$ cat src/rtl/cpu_pkg.sv
// Shared CPU front-end definitions: default reset/exception addresses, the fetch
// sequencer state encoding and a small PC arithmetic helper.
package cpu_pkg;

  localparam logic [31:0] RESET_PC_DEF   = 32'h0000_3000;
  localparam logic [31:0] EXC_VECTOR_DEF = 32'h0000_4180;

  typedef enum logic [1:0] {
    S_BOOT = 2'd0,
    S_REQ  = 2'd1,
    S_DROP = 2'd2,
    S_HOLD = 2'd3
  } fetch_state_e;

  function automatic logic [31:0] pc_plus4(input logic [31:0] pc);
    return pc + 32'd4;
  endfunction

endpackage

$ cat src/rtl/pc_redirect_sel.sv
// Priority select of the next fetch target: interrupt beats eret, and either one
// raises the redirect flag. Without a redirect the next-PC unit's address passes through.
module pc_redirect_sel
  import cpu_pkg::*;
#(
  parameter logic [31:0] EXC_VECTOR = EXC_VECTOR_DEF
) (
  input  logic        int_req_i,
  input  logic        eret_i,
  input  logic [31:0] epc_i,
  input  logic [31:0] npc_i,
  output logic        redir_o,
  output logic [31:0] target_o
);

  // Interrupt > eret > sequential/branch next PC
  always_comb begin
    redir_o  = 1'b0;
    target_o = npc_i;
    if (int_req_i) begin
      redir_o  = 1'b1;
      target_o = EXC_VECTOR;
    end else if (eret_i) begin
      redir_o  = 1'b1;
      target_o = epc_i;
    end else begin
      redir_o  = 1'b0;
      target_o = npc_i;
    end
  end

endmodule

$ cat src/rtl/pc_fetch_seq.sv
// Architectural PC owner and instruction fetch sequencer: drives a req/ack fetch
// port, squashes fetches overtaken by redirects and hands instr/PC to decode.
module pc_fetch_seq
  import cpu_pkg::*;
#(
  parameter logic [31:0] RESET_PC   = RESET_PC_DEF,
  parameter logic [31:0] EXC_VECTOR = EXC_VECTOR_DEF
) (
  input  logic        clk,
  input  logic        reset,
  input  logic [31:0] npc_i,
  input  logic        stall_i,
  input  logic        int_req_i,
  input  logic        eret_i,
  input  logic [31:0] epc_i,
  output logic        if_req_o,
  output logic [31:0] if_addr_o,
  input  logic        if_ack_i,
  input  logic [31:0] if_rdata_i,
  output logic [31:0] pc_o,
  output logic [31:0] pc4_o,
  output logic [31:0] instr_o,
  output logic        instr_vld_o,
  output logic        flush_o
);

  fetch_state_e state_q, state_d;
  logic [31:0]  pc_q, pc_d;
  logic [31:0]  pc4_q, pc4_d;
  logic [31:0]  redir_pc_q, redir_pc_d;
  logic [31:0]  instr_q, instr_d;
  logic         vld_q, vld_d;
  logic         if_req_q, if_req_d;
  logic         flush_q, flush_d;

  logic         redir_s;
  logic [31:0]  target_s;

  pc_redirect_sel #(
    .EXC_VECTOR (EXC_VECTOR)
  ) u_redirect_sel (
    .int_req_i (int_req_i),
    .eret_i    (eret_i),
    .epc_i     (epc_i),
    .npc_i     (npc_i),
    .redir_o   (redir_s),
    .target_o  (target_s)
  );

  // Next-state and next-output computation for the fetch FSM
  always_comb begin
    state_d    = state_q;
    pc_d       = pc_q;
    redir_pc_d = redir_pc_q;
    instr_d    = instr_q;
    vld_d      = vld_q;
    flush_d    = 1'b0;
    case (state_q)
      S_BOOT: begin
        state_d = S_REQ;
        if (redir_s) begin
          pc_d    = target_s;
          flush_d = 1'b1;
        end else begin
          pc_d = pc_q;
        end
      end
      S_REQ: begin
        if (redir_s) begin
          flush_d = 1'b1;
          if (if_ack_i) begin
            pc_d = target_s;
          end else begin
            // The memory transaction cannot be aborted; remember where to go once it drains.
            redir_pc_d = target_s;
            state_d    = S_DROP;
          end
        end else if (if_ack_i) begin
          instr_d = if_rdata_i;
          vld_d   = 1'b1;
          state_d = S_HOLD;
        end else begin
          state_d = S_REQ;
        end
      end
      S_DROP: begin
        if (if_ack_i) begin
          state_d = S_REQ;
          if (redir_s) begin
            pc_d    = target_s;
            flush_d = 1'b1;
          end else begin
            pc_d = redir_pc_q;
          end
        end else if (redir_s) begin
          redir_pc_d = target_s;
          flush_d    = 1'b1;
        end else begin
          state_d = S_DROP;
        end
      end
      S_HOLD: begin
        if (redir_s) begin
          pc_d    = target_s;
          vld_d   = 1'b0;
          flush_d = 1'b1;
          state_d = S_REQ;
        end else if (stall_i) begin
          state_d = S_HOLD;
        end else begin
          pc_d    = npc_i;
          vld_d   = 1'b0;
          state_d = S_REQ;
        end
      end
      default: begin
        state_d = S_BOOT;
        vld_d   = 1'b0;
      end
    endcase
    if_req_d = (state_d == S_REQ) || (state_d == S_DROP);
    pc4_d    = pc_plus4(pc_d);
  end

  // State and registered outputs
  always_ff @(posedge clk or posedge reset) begin
    if (reset) begin
      state_q    <= S_BOOT;
      pc_q       <= RESET_PC;
      pc4_q      <= pc_plus4(RESET_PC);
      redir_pc_q <= RESET_PC;
      instr_q    <= 32'd0;
      vld_q      <= 1'b0;
      if_req_q   <= 1'b0;
      flush_q    <= 1'b0;
    end else begin
      state_q    <= state_d;
      pc_q       <= pc_d;
      pc4_q      <= pc4_d;
      redir_pc_q <= redir_pc_d;
      instr_q    <= instr_d;
      vld_q      <= vld_d;
      if_req_q   <= if_req_d;
      flush_q    <= flush_d;
    end
  end

  assign if_req_o    = if_req_q;
  assign if_addr_o   = pc_q;
  assign pc_o        = pc_q;
  assign pc4_o       = pc4_q;
  assign instr_o     = instr_q;
  assign instr_vld_o = vld_q;
  assign flush_o     = flush_q;

endmodule

$ cat config.mk
export PLATFORM = ihp-sg13g2
export DESIGN_NAME = pc_fetch_seq
export DESIGN_NICKNAME = d
export VERILOG_FILES = /design/src/rtl/cpu_pkg.sv /design/src/rtl/pc_redirect_sel.sv /design/src/rtl/pc_fetch_seq.sv
export SDC_FILE = /design/constraint.sdc
export NUM_CORES = 1
export LEC_CHECK = 0
export ABC_AREA = 1
export BUFFER_PORTS_ARGS = -buffer_cell sg13g2_buf_2
export CELL_PAD_IN_SITES_DETAIL_PLACEMENT = 1
export CELL_PAD_IN_SITES_GLOBAL_PLACEMENT = 1
export CORE_ASPECT_RATIO = 1.75
export CORE_MARGIN = 30
export CORE_UTILIZATION = 37
export CTS_CLUSTER_DIAMETER = 100
export CTS_CLUSTER_SIZE = 6
export DETAILED_ROUTE_END_ITERATION = 10
export PLACE_DENSITY = 0.76
export SYNTH_ARGS = -nofsm -noshare
export SYNTH_HDL_FRONTEND = slang
export SYNTH_HIERARCHICAL = 1
export SYNTH_SLANG_ARGS = --single-unit
export TNS_END_PERCENT = 5
$ cat constraint.sdc
create_clock -name clk -period 2.65 [get_ports clk]
set_input_delay 0.1325 -clock clk [delete_from_list [all_inputs] [get_ports clk]]
set_output_delay 0.1325 -clock clk [all_outputs]
set_load 0.005 [all_outputs]
=== After elaboration in Yosys (flattened, before gate mapping) ===
Cells that the tools add are included.

* Bits in registers: 133
* Input port bits: 102
* Output and inout bits: 131
* Logic and storage cells: 60

* $add $sub $neg: 1
* Equality and inequality tests: 11
* Multiplexer cells: 31
* Bitwise gates (word level): 1
* Reductions and logical operators: 8

{| class="wikitable"
|+ Operators by type and width
! cell !! number
|-
| $mux W32 || 12
|-
| $pmux W32 S4 || 1
|-
| $pmux W32 S2 || 1
|-
| $add A32 B3 Y32 const B || 1
|-
| $mux W2 || 7
|-
| $ne A2 B2 Y1 const B || 5
|-
| $mux W1 || 8
|-
| $pmux W2 S4 || 1
|-
| $reduce_and A4 Y1 || 2
|-
| $eq A2 B2 Y1 const B || 3
|-
| $eq A2 B1 Y1 const B || 2
|-
| $reduce_bool A2 Y1 || 2
|-
| $reduce_or A4 Y1 || 1
|-
| $ne A3 B3 Y1 const B || 1
|-
| $reduce_and A3 Y1 || 1
|-
| $logic_not A2 Y1 || 1
|-
| $pmux W1 S2 || 1
|-
| $logic_or A1 B1 Y1 || 1
|-
| $not A1 Y1 || 1
|}

=== Depth between registers and ports, before layout ===
Gate-level depths: netlist (run 1).

* Depth in word-level cells: 7
* Gate-level depth with buffers: 25
* Gate-level depth less buffers: 23

=== Modules after synthesis ===
The synthesis (run 1) kept the hierarchy.

{| class="wikitable"
|+ Modules (own cells, without submodules)
! module !! times used !! cells an instance !! area an instance (sq um) !! seq. area each (sq um)
|-
| pc_fetch_seq || 1 || 688 || 11,711.8 || 6,417.5
|-
| pc_redirect_sel || 1 || 196 || 1,910.6 || 0.0
|}

=== Worst setup path after synthesis (run 1) ===
Ideal clock, no wire load.

* Path type: input to register
* From: input eret_i
* To: register pc4_q[31] (netlist: pc4_o[31])
* Library setup time: 0.119 ns
* Arrival: 2.550 ns
* Data required time: 2.531 ns
* Setup slack: -0.019 ns
* Cell stages on the path: 23
* Buffers on the path: 3
* Path through: buf_16 inv_16 buf_16 nand2_1 buf_8 nor2_2 nand3_1 nand2_1 nor2_2 nand2_2 nand3_1 nor3_2 nand4_1 nor3_2 nand4_1 nor3_2 nand4_1 nor3_2 nand4_1 nor3_2 nand3_1 nand2_1 nand2_1

* Cells in the longest elaborated chain, start to end: 6
* Elaborated cells between the ends (all ways): 12
* Classes of those cells: add/sub (1); mux (11)

{| class="wikitable"
|+ Ends and longest elaborated chain
! item !! line !! text
|-
| from (decl) || pc_fetch_seq.sv:14 || <nowiki>input logic eret_i,</nowiki>
|-
| $mux W32 / $mux W1 (equally long branches) || pc_redirect_sel.sv:23 || <nowiki>end else if (eret_i) begin</nowiki>
|-
| $mux W32 / $mux W1 (equally long branches) || pc_redirect_sel.sv:20 || <nowiki>if (int_req_i) begin</nowiki>
|-
| $mux W32, on equally long branches || pc_fetch_seq.sv:89, pc_fetch_seq.sv:71 ||
|-
| $mux W32, on equally long branches || pc_fetch_seq.sv:87, pc_fetch_seq.sv:69 ||
|-
| $pmux W32 S4 (*) || pc_fetch_seq.sv:58 || <nowiki>case (state_q)</nowiki>
|-
| net pc_d[3] || pc_fetch_seq.sv:28 || <nowiki>logic [31:0] pc_q, pc_d;</nowiki>
|-
| $add A32 B3 Y32 (*) || cpu_pkg.sv:16 || <nowiki>return pc + 32'd4;</nowiki>
|-
| net pc4_d[31] || pc_fetch_seq.sv:29 || <nowiki>logic [31:0] pc4_q, pc4_d;</nowiki>
|-
| to (signal assigned) || pc_fetch_seq.sv:130 || <nowiki>pc4_q <= pc_plus4(RESET_PC);</nowiki>
|-
| to (signal assigned) || pc_fetch_seq.sv:139 || <nowiki>pc4_q <= pc4_d;</nowiki>
|-
| to (decl) || pc_fetch_seq.sv:29 ||
|}

The timed path passes the listed nets; every way through them passes the cells marked *.
A chain may end at the register's enable or synchronous reset.

=== Worst setup path in the final report (run 1) ===
* From: register state_q[0]
* To: register pc4_q[14] (netlist: pc4_o[14])

* Cells in the longest elaborated chain, start to end: 3
* Elaborated cells between the ends (all ways): 6
* Classes of those cells: add/sub (1); eq/ne (3); mux (1); reduce/logical (1)

{| class="wikitable"
|+ Ends and longest elaborated chain
! item !! line !! text
|-
| from (decl) || pc_fetch_seq.sv:27 || <nowiki>fetch_state_e state_q, state_d;</nowiki>
|-
| from (signal assigned) || pc_fetch_seq.sv:137 || <nowiki>state_q <= state_d;</nowiki>
|-
| $eq A2 B2 Y1 (tied with other cells) || pc_fetch_seq.sv:58 ||
|-
| $pmux W32 S4 (*) || pc_fetch_seq.sv:58 ||
|-
| net pc_d[3] || pc_fetch_seq.sv:28 ||
|-
| $add A32 B3 Y32 (*) || cpu_pkg.sv:16 ||
|-
| net pc4_d[14] || pc_fetch_seq.sv:29 ||
|}

Marks and branches as above.

==> impl_metrics.env, run 1 <==
export IMPL_io_buffers=232
export IMPL_ys_top_cells_by_area="dfrbpq_1 47%, nand2_1 9.3%, inv_1 5.4%"
export IMPL_overflow=0
export IMPL_clock_path_buffers=3
export IMPL_criticalPathCategory="flip-flop to flip-flop"
export IMPL_power_w=0.00767
export IMPL_final_layout_size_suffix_gt1_frac=0.316
export IMPL_holdPathEnd="pc4_o[0]"
export IMPL_yosysWarnings=4
export IMPL_synth_comb_area_leader="simple AND/OR/NAND/NOR gates"
export IMPL_syn_area_mm2=0.0136
export IMPL_finalSetupTns_ns=-0.130
export IMPL_final_hold_viol_count=0
export IMPL_clkLatencyLatePin_ns=0.38
export IMPL_gp_congestion=0.580
export IMPL_first_pass_iters=4
export IMPL_start_util=0.372
export IMPL_drc=0
export IMPL_min_period_ns=2.71
export IMPL_synth_compound_area_share=0.0754
export IMPL_pre_cts_slack_ns=-0.349
export IMPL_final_area_mm2=0.0184
export IMPL_hp_class="input port to flip-flop"
export IMPL_min_from="npc_i[0]"
export IMPL_setup_slack_ns=-0.0568
export IMPL_critPathLaunch="state_q[0]"
export IMPL_grt_pass1_wl_um=61900
export IMPL_relSlewSlack=0.869
export IMPL_path_buf_inv=20
export IMPL_routed_via_count=7256
export IMPL_syn_to_final_growth_pct=34.7
export IMPL_wire_per_inst_um=32.0
export IMPL_drtIter0Drc=316
export IMPL_dieArea_mm2=0.0643
export IMPL_hold_worst_slack_ns=0.0323
export IMPL_nFillCells=2590
export IMPL_fmax_mhz=369
export IMPL_cts_root_buf="buf_8"
export IMPL_seqCellArea_mm2=0.00642
export IMPL_yosysTopAreaCell="dfrbpq_1"
export IMPL_critical_path_most_common_cell="buf_1"
export IMPL_rr_worst_depth=32
export IMPL_synth_area_mux_share=0.0453
export IMPL_syn_inst=884
export IMPL_ys_seq_elements=131
export IMPL_grt_start_max_net_pins=17
export IMPL_htreeDepth=5
export IMPL_tap_cells=0
export IMPL_rows=67
export IMPL_core_area_mm2=0.0366
export IMPL_cts_tree="built"
export IMPL_leakage_nw=1140
export IMPL_antenna_cells=0
export IMPL_violations="fanout limit, setup timing"
export IMPL_power_density_mw_per_mm2=418
export IMPL_setup_viol_count_final=5
export IMPL_yosys_area_share_simple=0.248
export IMPL_grt_pass1_vias=7745
export IMPL_yosysSeqAreaShare=0.471
export IMPL_dieHeight_um=314
export IMPL_die_width_um=205
export IMPL_synthXorXnorAreaFrac=0.0181
export IMPL_max_stage_delay_ns=0.21
export IMPL_maxCapViolations=0
export IMPL_antenna_found_initial=0
export IMPL_layout_nets=1423
export IMPL_syn_nets=986
export IMPL_fanout_violations=1
export IMPL_rrSetupSlack_ns=-0.06
export IMPL_outcome="finished, violations left"
export IMPL_worstMarginPinSlew_ns=0.329
export IMPL_whs_path_depth=4
export IMPL_via_per_inst=5.49
export IMPL_clock_skew_ns=0.0182
export IMPL_io_pins=233
export IMPL_cpLargestDelayFamily="buffers and inverters"
export IMPL_synth_area_per_cell_um2=15.4
export IMPL_fin_crit_sh=1.02
export IMPL_cp_arrival_ns=2.97
export IMPL_grt_total_usage=0.0879
export IMPL_cp_required_ns=2.91
export IMPL_timing_rr_start="state_q[0]"
export IMPL_routed_wirelength_um=42200
export IMPL_synth_distinct_cells=32
export IMPL_numCtsBuffers=49
export IMPL_synth_top_area_share=0.471
export IMPL_rsz0062_at_grt="yes"
export IMPL_cts_sinks=131
export IMPL_cts_clk_slew_worst_paths_ns=0.03
export IMPL_placed_area_mm2=0.0159
export IMPL_crit_fanout=5
export IMPL_peakVddDrop_mv=11.8
export IMPL_multi_input_area_mm2=0.00533
export IMPL_place_hpwl_um=32900
export IMPL_antenna_left=0
export IMPL_slowest_stage="dfrbpq_2"
export IMPL_critPathLaunchType="flip-flop"
export IMPL_r2r_end="pc4_o[14]"
export IMPL_maxSlewViolCount=0
export IMPL_end_kind="flip-flop"
## flip-flops by register name, indices dropped and copies added, names as in the netlist
signal       cells
instr_o         32
pc4_o           32
redir_pc_q      32
if_addr_o       30
state_q          2
flush_o          1
if_req_o         1
instr_vld_o      1
## per-layer routing
metal,vias up,routed length [um],global-route usage
Metal3,127,17600,0.128
Metal1,3722,-,-
Metal5,-,0,0
Metal2,3407,23400,0.235
Metal4,0,1190,0.00110
## Yosys cell counts
| cell | instances |
|---|---|
| nor2b_2 | 28 |
| mux2_1 | 34 |
| a221oi_1 | 11 |
| nand2_1 | 174 |
| inv_4 | 2 |
| nor3_1 | 14 |
| a22oi_1 | 4 |
| nor2b_1 | 12 |
| buf_16 | 8 |
| o21ai_1 | 34 |
| inv_2 | 6 |
| nor2_2 | 6 |
| a21oi_1 | 40 |
| buf_4 | 5 |
| nor2_1 | 36 |
| a21o_1 | 12 |
| nor3_2 | 9 |
| xnor2_1 | 13 |
| buf_8 | 8 |
| inv_8 | 1 |
| inv_16 | 2 |
| nand3_1 | 19 |
| nand2b_1 | 6 |
| nand4_1 | 13 |
| inv_1 | 134 |
| and3_1 | 17 |
| xor2_1 | 4 |
| nand3b_1 | 1 |
| buf_1 | 55 |
| dfrbpq_1 | 131 |
| nand2_2 | 42 |
| buf_2 | 3 |
## layout by cell type, fill, tap and decap left out, drive strengths merged
cell and n:
and3 17, xor2 4, buf 480, dlygate4sd3 34
a22oi 4, nand4 13, a21o 12, nor2b 40
a21oi 40, mux2 34, nor2 42, a221oi 11
inv 148, o21ai 34, dfrbpq 131, nor3 23
nand3 19, nand2 216, nand3b 1, nand2b 6
xnor2 13
## repair_timing
action	CTS	global route
cloned	0	0
endpoints found under the hold margin	34	0
pin swaps	8	12
setup endpoints to repair	6	9
resized for setup	9	16
hold buffers	34	0
setup buffers	26	7
## where the power goes
group          internal, W  switching [W]  total (W)
registers          0.00342       0.000209    0.00363
clock network      0.00179       0.000770    0.00256
logic             0.000710       0.000764    0.00147
total              0.00592        0.00174    0.00767
## worst max-delay path by stage
stage               slack, ns         to  cells after the start
floorplan               -0.02  pc4_o[31]                     23
global placement        -0.24  pc4_o[29]                     23
detailed placement      -0.35  pc4_o[30]                     26
CTS                     -0.03  pc4_o[31]                     22
global route            -0.22  pc4_o[14]                     31
finish                  -0.06  pc4_o[14]                     32
## through the flow
stage,std cells,util
global route,1322,0.502
finish,1322,0.502
floorplan,884,-
CTS,1315,0.498
global placement,1203,0.435
detailed placement,1203,0.435
## cell type report
type | instances | area share
sequential | 131 | 0.350
multi-input combinational | 529 | 0.291
timing repair buffer | 465 | 0.229
clock buffer | 49 | 0.0819
inverter | 145 | 0.0480
clock inverter | 3 | 0.000890
## logic make-up (layout without fill, tap and decap cells)
kind of cell           count (synthesis)  after routing
XOR/XNOR                              17             17
multiplexers                          34             34
flip-flops                           131            131
buffers and inverters                224            662
AND/OR/NAND/NOR                      377            377
AO/OA/AOI/OAI                        101            101
## worst register-to-register path: cells and delay by family, from the launching register on
kind,cells,stage delay (ns)
buffers and inverters,20,1.43
DFF,1,0.21
and+or+nand+nor,11,0.85
xor gates and xnor gates,1,0.09
(Power assumes the default switching activity.)
==> inputs of run 2 (changes only) <==
- HOLD_SLACK_MARGIN: default -> 0.15
==> run 2 against run 1 <==
- the run still ends with fanout limit, setup timing unresolved
- non-clock buffer count up 56
- largest cell class unchanged
- worst hold slack better by 0.15 ns
- setup slack worse by 0.023 ns
- global-route usage up 0.38 points
- sequential cell count unchanged
- critical path type unchanged
- register-to-register slack worse by 0.02 ns
- final cell count up 4.2%
- clock skew up 0.0076 ns
- clock power about the same
==> impl_metrics.env, run 2 (synthesized netlist as in run 1, its figures left out) <==
export IMPL_fanout_violations=1
export IMPL_place_hpwl_um=32900
export IMPL_fin_crit_sh=1.03
export IMPL_final_common_cell="buf_2"
export IMPL_numCtsBuffers=49
export IMPL_end_kind="flip-flop"
export IMPL_drc=0
export IMPL_dp_cells=1203
export IMPL_wire_per_inst_um=31.9
export IMPL_clock_skew_ns=0.0258
export IMPL_most_common_layout_cells="249 x buf_2, 175 x buf_1, 172 x nand2_1, 137 x inv_1, 129 x dfrbpq_1"
export IMPL_antenna_left=0
export IMPL_rrSetupSlack_ns=-0.08
export IMPL_routed_wirelength_um=44000
export IMPL_fin_cells=1378
export IMPL_antenna_found_initial=0
export IMPL_cpLargestDelayFamily="buffers and inverters"
export IMPL_slowest_stage="dfrbpq_2"
export IMPL_min_from="epc_i[16]"
export IMPL_hp_class="input port to flip-flop"
export IMPL_placed_area_mm2=0.0159
export IMPL_tap_cells=0
export IMPL_criticalPathCategory="flip-flop to flip-flop"
export IMPL_final_hold_viol_count=0
export IMPL_clock_path_buffers=3
export IMPL_antenna_cells=0
export IMPL_critical_path_most_common_cell="buf_1"
export IMPL_pre_cts_slack_ns=-0.349
export IMPL_wl_metal2_um=24800
export IMPL_path_buf_inv=19
export IMPL_core_area_mm2=0.0366
export IMPL_rr_worst_depth=31
export IMPL_cts_sinks=131
export IMPL_setup_slack_ns=-0.0799
export IMPL_setup_viol_count_final=6
export IMPL_multi_input_area_mm2=0.00531
export IMPL_holdPathEnd="redir_pc_q[16]"
export IMPL_leakage_nw=1090
export IMPL_dieHeight_um=314
export IMPL_grt_pass1_wl_um=64500
export IMPL_layout_nets=1479
export IMPL_r2r_end="pc4_o[14]"
export IMPL_critPathLaunchType="flip-flop"
export IMPL_crit_fanout=5
export IMPL_timing_rr_start="state_q[1]"
export IMPL_maxCapViolations=0
export IMPL_grt_total_usage=0.0917
export IMPL_outcome="finished, violations left"
export IMPL_htreeDepth=5
export IMPL_seqCellArea_mm2=0.00642
export IMPL_first_pass_iters=5
export IMPL_rsz0062_at_grt="yes"
export IMPL_rows=67
export IMPL_via_per_inst=5.56
export IMPL_nFillCells=2556
export IMPL_drtIter0Drc=376
export IMPL_syn_to_final_growth_pct=41.4
export IMPL_dr_wl_metal4_um=1180
export IMPL_power_density_mw_per_mm2=402
export IMPL_io_pins=233
export IMPL_wl_metal3_um=18000
export IMPL_overflow=0
export IMPL_dieArea_mm2=0.0643
export IMPL_grt_start_max_net_pins=17
export IMPL_cts_clk_slew_worst_paths_ns=0.03
export IMPL_cp_required_ns=2.91
export IMPL_io_buffers=232
export IMPL_final_area_mm2=0.0193
export IMPL_cts_tree="built"
export IMPL_start_util=0.372
export IMPL_whs_path_depth=7
export IMPL_worstMarginPinSlew_ns=0.307
export IMPL_grt_pass1_vias=8063
export IMPL_cp_arrival_ns=2.99
export IMPL_gp_congestion=0.580
export IMPL_cts_root_buf="buf_8"
export IMPL_fmax_mhz=366
export IMPL_violations="fanout limit, setup timing"
export IMPL_clkLatencyLatePin_ns=0.38
export IMPL_final_layout_size_suffix_gt1_frac=0.295
export IMPL_min_period_ns=2.73
export IMPL_maxSlewViolCount=0
export IMPL_die_width_um=205
export IMPL_relSlewSlack=0.878
export IMPL_max_stage_delay_ns=0.22
export IMPL_peakVddDrop_mv=10.6
export IMPL_routed_via_count=7665
run 2: worst max path at each step:
stage               startpoint   endpoint  slack [ns]  depth (start not counted)
floorplan               eret_i  pc4_o[31]       -0.02                         23
global placement        eret_i  pc4_o[29]       -0.24                         23
detailed placement      eret_i  pc4_o[30]       -0.35                         26
CTS                 state_q[1]  pc4_o[31]       -0.03                         22
global route        state_q[1]  pc4_o[31]       -0.26                         24
finish              state_q[1]  pc4_o[14]       -0.08                         31
run 2: power breakdown:
part	switching, W	internal (W)	total, W
clock network	0.000770	0.00179	0.00256
registers	0.000215	0.00342	0.00364
logic	0.000786	0.000753	0.00154
total	0.00177	0.00597	0.00774
run 2: final cells by class:
cell class	count	area share
repair buffers	521	0.266
multi-input cells	529	0.276
flip-flops and latches	131	0.333
inverters	145	0.0458
clock inverters	3	0.000848
clock buffers	49	0.0781
run 2: per-stage QoR:
| step | hold slack [ns] | utilization | power [W] | setup TNS [ns] |
|---|---|---|---|---|
| after global placement | 0.278 | 0.435 | 0.00500 | -0.904 |
| after CTS | 0.153 | 0.523 | 0.00773 | -0.0624 |
| final | 0.180 | 0.526 | 0.00774 | -0.279 |
| after global routing | 0.150 | 0.526 | 0.00807 | -1.61 |
| after floorplan | 0.264 | - | 0.00432 | -0.0521 |
| after detailed placement | 0.284 | 0.435 | 0.00504 | -1.64 |
run 2: routing by layer:
| layer | share of wire | track usage |
|---|---|---|
| Metal3 | 0.41 | 0.131 |
| Metal4 | 0.027 | 0.00130 |
| Metal5 | 0.00016 | 0 |
| Metal2 | 0.56 | 0.248 |
run 2: worst register-to-register path, delay by kind of cell, from the launching register on:
| family | cells | stage delay (ns) |
|---|---|---|
| flops | 1 | 0.22 |
| xor+xnor | 1 | 0.09 |
| simple gates | 11 | 0.92 |
| buf+inv | 19 | 1.40 |
run 2: timing repair:
action	4_1_cts	5_1_grt
setup buffers	26	4
hold endpoints to repair	91	3
endpoints found under the setup margin	6	9
hold buffers	90	3
pin swaps	8	6
resized for setup	9	4
==> inputs of run 3 (changes only) <==
- REMOVE_ABC_BUFFERS: default -> 1
==> run 3 against run 2 <==
- the run still ends with fanout limit, setup timing unresolved
- clock skew shrank 0.019 ns
- first-iteration DRC count increased by 25%
- sequential share of layout area decreased by 0.32 points
- die area unchanged
- cell area up 0.97%
- largest power group unchanged
- final cell count rose by 1.1%
- highest routed layer unchanged
- utilization is 0.51 points higher
==> impl_metrics.env, run 3 (synthesized netlist as in run 1, its figures left out) <==
export IMPL_fin_crit_sh=1.06
export IMPL_power_density_mw_per_mm2=395
export IMPL_overflow=0
export IMPL_setup_slack_ns=-0.165
export IMPL_power_w=0.00768
export IMPL_final_area_mm2=0.0194
export IMPL_grt_total_usage=0.0883
export IMPL_die_width_um=205
export IMPL_drtIter0Drc=469
export IMPL_clock_path_buffers=3
export IMPL_io_pins=233
export IMPL_syn_to_final_growth_pct=42.7
export IMPL_leakage_nw=1090
export IMPL_hp_class="input port to async pin"
export IMPL_dr_wl_metal4_um=2600
export IMPL_timing_rr_start="state_q[1]"
export IMPL_metal3_usage=0.122
export IMPL_setup_viol_count_final=10
export IMPL_worstMarginPinSlew_ns=0.396
export IMPL_rsz0062_at_grt="yes"
export IMPL_gp_congestion=0.554
export IMPL_placed_area_mm2=0.0158
export IMPL_final_hold_viol_count=0
export IMPL_dieHeight_um=314
export IMPL_wire_per_inst_um=31.5
export IMPL_fanout_violations=1
export IMPL_place_hpwl_um=33100
export IMPL_routed_wirelength_um=43900
export IMPL_cp_depth=27
export IMPL_clock_skew_ns=0.00640
export IMPL_wl_metal3_um=17400
export IMPL_max_stage_delay_ns=0.22
export IMPL_critPathLaunch="state_q[1]"
export IMPL_cp_required_ns=2.89
export IMPL_antenna_left=0
export IMPL_cp_arrival_ns=3.06
export IMPL_cts_sinks=131
export IMPL_grt_pass1_vias=7991
export IMPL_cts_tree="built"
export IMPL_crit_fanout=7
export IMPL_use_metal4=0.00644
export IMPL_seqCellArea_mm2=0.00642
export IMPL_maxCapViolations=0
export IMPL_use_metal2=0.239
export IMPL_min_period_ns=2.82
export IMPL_violations="fanout limit, setup timing"
export IMPL_tap_cells=0
export IMPL_cts_root_buf="buf_8"
export IMPL_first_pass_iters=5
export IMPL_drc=0
export IMPL_nFillCells=2519
export IMPL_rows=67
export IMPL_io_buffers=232
export IMPL_wl_metal2_um=23900
export IMPL_grt_start_max_net_pins=17
export IMPL_cts_clk_slew_worst_paths_ns=0.02
export IMPL_criticalPathCategory="flip-flop to flip-flop"
export IMPL_maxSlewViolCount=0
export IMPL_antenna_cells=0
export IMPL_cpLargestDelayFamily="buffers and inverters"
export IMPL_end_kind="flip-flop"
export IMPL_start_util=0.372
export IMPL_slowest_stage="dfrbpq_2"
export IMPL_fmax_mhz=355
export IMPL_core_area_mm2=0.0366
export IMPL_layout_nets=1494
export IMPL_htreeDepth=5
export IMPL_most_common_layout_cells="249 x buf_2, 186 x buf_1, 169 x nand2_1, 137 x inv_1, 129 x dfrbpq_1"
export IMPL_clkLatencyLatePin_ns=0.37
export IMPL_relSlewSlack=0.842
export IMPL_path_buf_inv=18
export IMPL_final_layout_size_suffix_gt1_frac=0.298
export IMPL_dieArea_mm2=0.0643
export IMPL_critPathLaunchType="flip-flop"
export IMPL_via_per_inst=5.60
export IMPL_numCtsBuffers=49
export IMPL_outcome="finished, violations left"
export IMPL_grt_pass1_wl_um=62400
export IMPL_gr_max_usage_layer="Metal2"
export IMPL_final_common_cell="buf_2"
export IMPL_rr_worst_depth=27
export IMPL_routed_via_count=7804
export IMPL_critical_path_most_common_cell="buf_1"
export IMPL_antenna_found_initial=0
export IMPL_peakVddDrop_mv=6.22
export IMPL_multi_input_area_mm2=0.00531
-- run 3: changes by cell type in the layout (fill, tap and decap cells not counted), sizes merged --
cell,previous run,this run
dlygate4sd3,93,90
buf,477,495
-- run 3: power breakdown --
| part | internal [W] | switching (W) |
|---|---|---|
| registers | 0.00342 | 0.000195 |
| logic | 0.000750 | 0.000775 |
| clock network | 0.00179 | 0.000745 |
| total | 0.00596 | 0.00171 |
-- run 3: worst register-to-register path, stage delays in order (launching register included) --
cell and delay, ns:
dfrbpq_2 0.22, nand2_2 0.08, nand3_1 0.19, nand2_2 0.17
buf_8 0.12, nand2_2 0.05, nand4_1 0.09, buf_1 0.10
nand4_1 0.11, buf_4 0.11, nor3_2 0.11, nand4_1 0.16
buf_1 0.11, buf_1 0.07, buf_2 0.08, buf_2 0.08
buf_1 0.06, buf_1 0.07, buf_1 0.08, buf_1 0.08
buf_2 0.08, buf_1 0.06, buf_1 0.07, buf_1 0.07
buf_1 0.06, buf_2 0.08, buf_8 0.07, xnor2_1 0.08
-- run 3: layout make-up --
class                           instances  area share
Clock buffer                           49      0.0774
Clock inverter                          3    0.000840
Inverter                              145      0.0454
Multi-Input combinational cell        529       0.273
Sequential cell                       131       0.330
Timing Repair Buffer                  536       0.273
-- run 3: stage by stage --
| step | hold WS, ns | std cells | util | worst slack [ns] | TNS [ns] |
|---|---|---|---|---|---|
| floorplan | 0.264 | 805 | - | -0.868 | -11.94 |
| global placement | 0.282 | 1188 | 0.433 | -0.146 | -0.667 |
| detailed placement | 0.291 | 1188 | 0.433 | -0.242 | -1.09 |
| CTS | 0.151 | 1383 | 0.526 | 0.0165 | 0 |
| global route | 0.151 | 1393 | 0.531 | -0.345 | -2.99 |
| finish | 0.149 | 1393 | 0.531 | -0.165 | -1.05 |
-- run 3: path summary, 6_finish.rpt --
path | to | slack, ns
setup reg to reg | pc4_o[14] | -0.17
setup / recovery | pc4_o[14] | -0.17
max in group asynchronous | pc4_o[30] | 1.68
hold / removal | pc4_o[11] | 0.15
hold reg to reg | instr_vld_o | 0.30
min in group clk | if_addr_o[19] | 0.17
-- run 3: repair_timing --
item | CTS | global route
resized for setup | 6 | 24
endpoints found under the setup margin | 6 | 13
gates cloned | 0 | 0
hold buffers | 90 | 0
hold endpoints to repair | 85 | 0
setup buffers | 53 | 12
pin swaps | 5 | 12
-- run 3: routing by layer --
| metal | part of all wire | up-vias |
|---|---|---|
| Metal1 | - | 3870 |
| Metal2 | 0.54 | 3660 |
| Metal3 | 0.40 | 269 |
| Metal4 | 0.059 | 5 |
| Metal5 | 0.00023 | - |
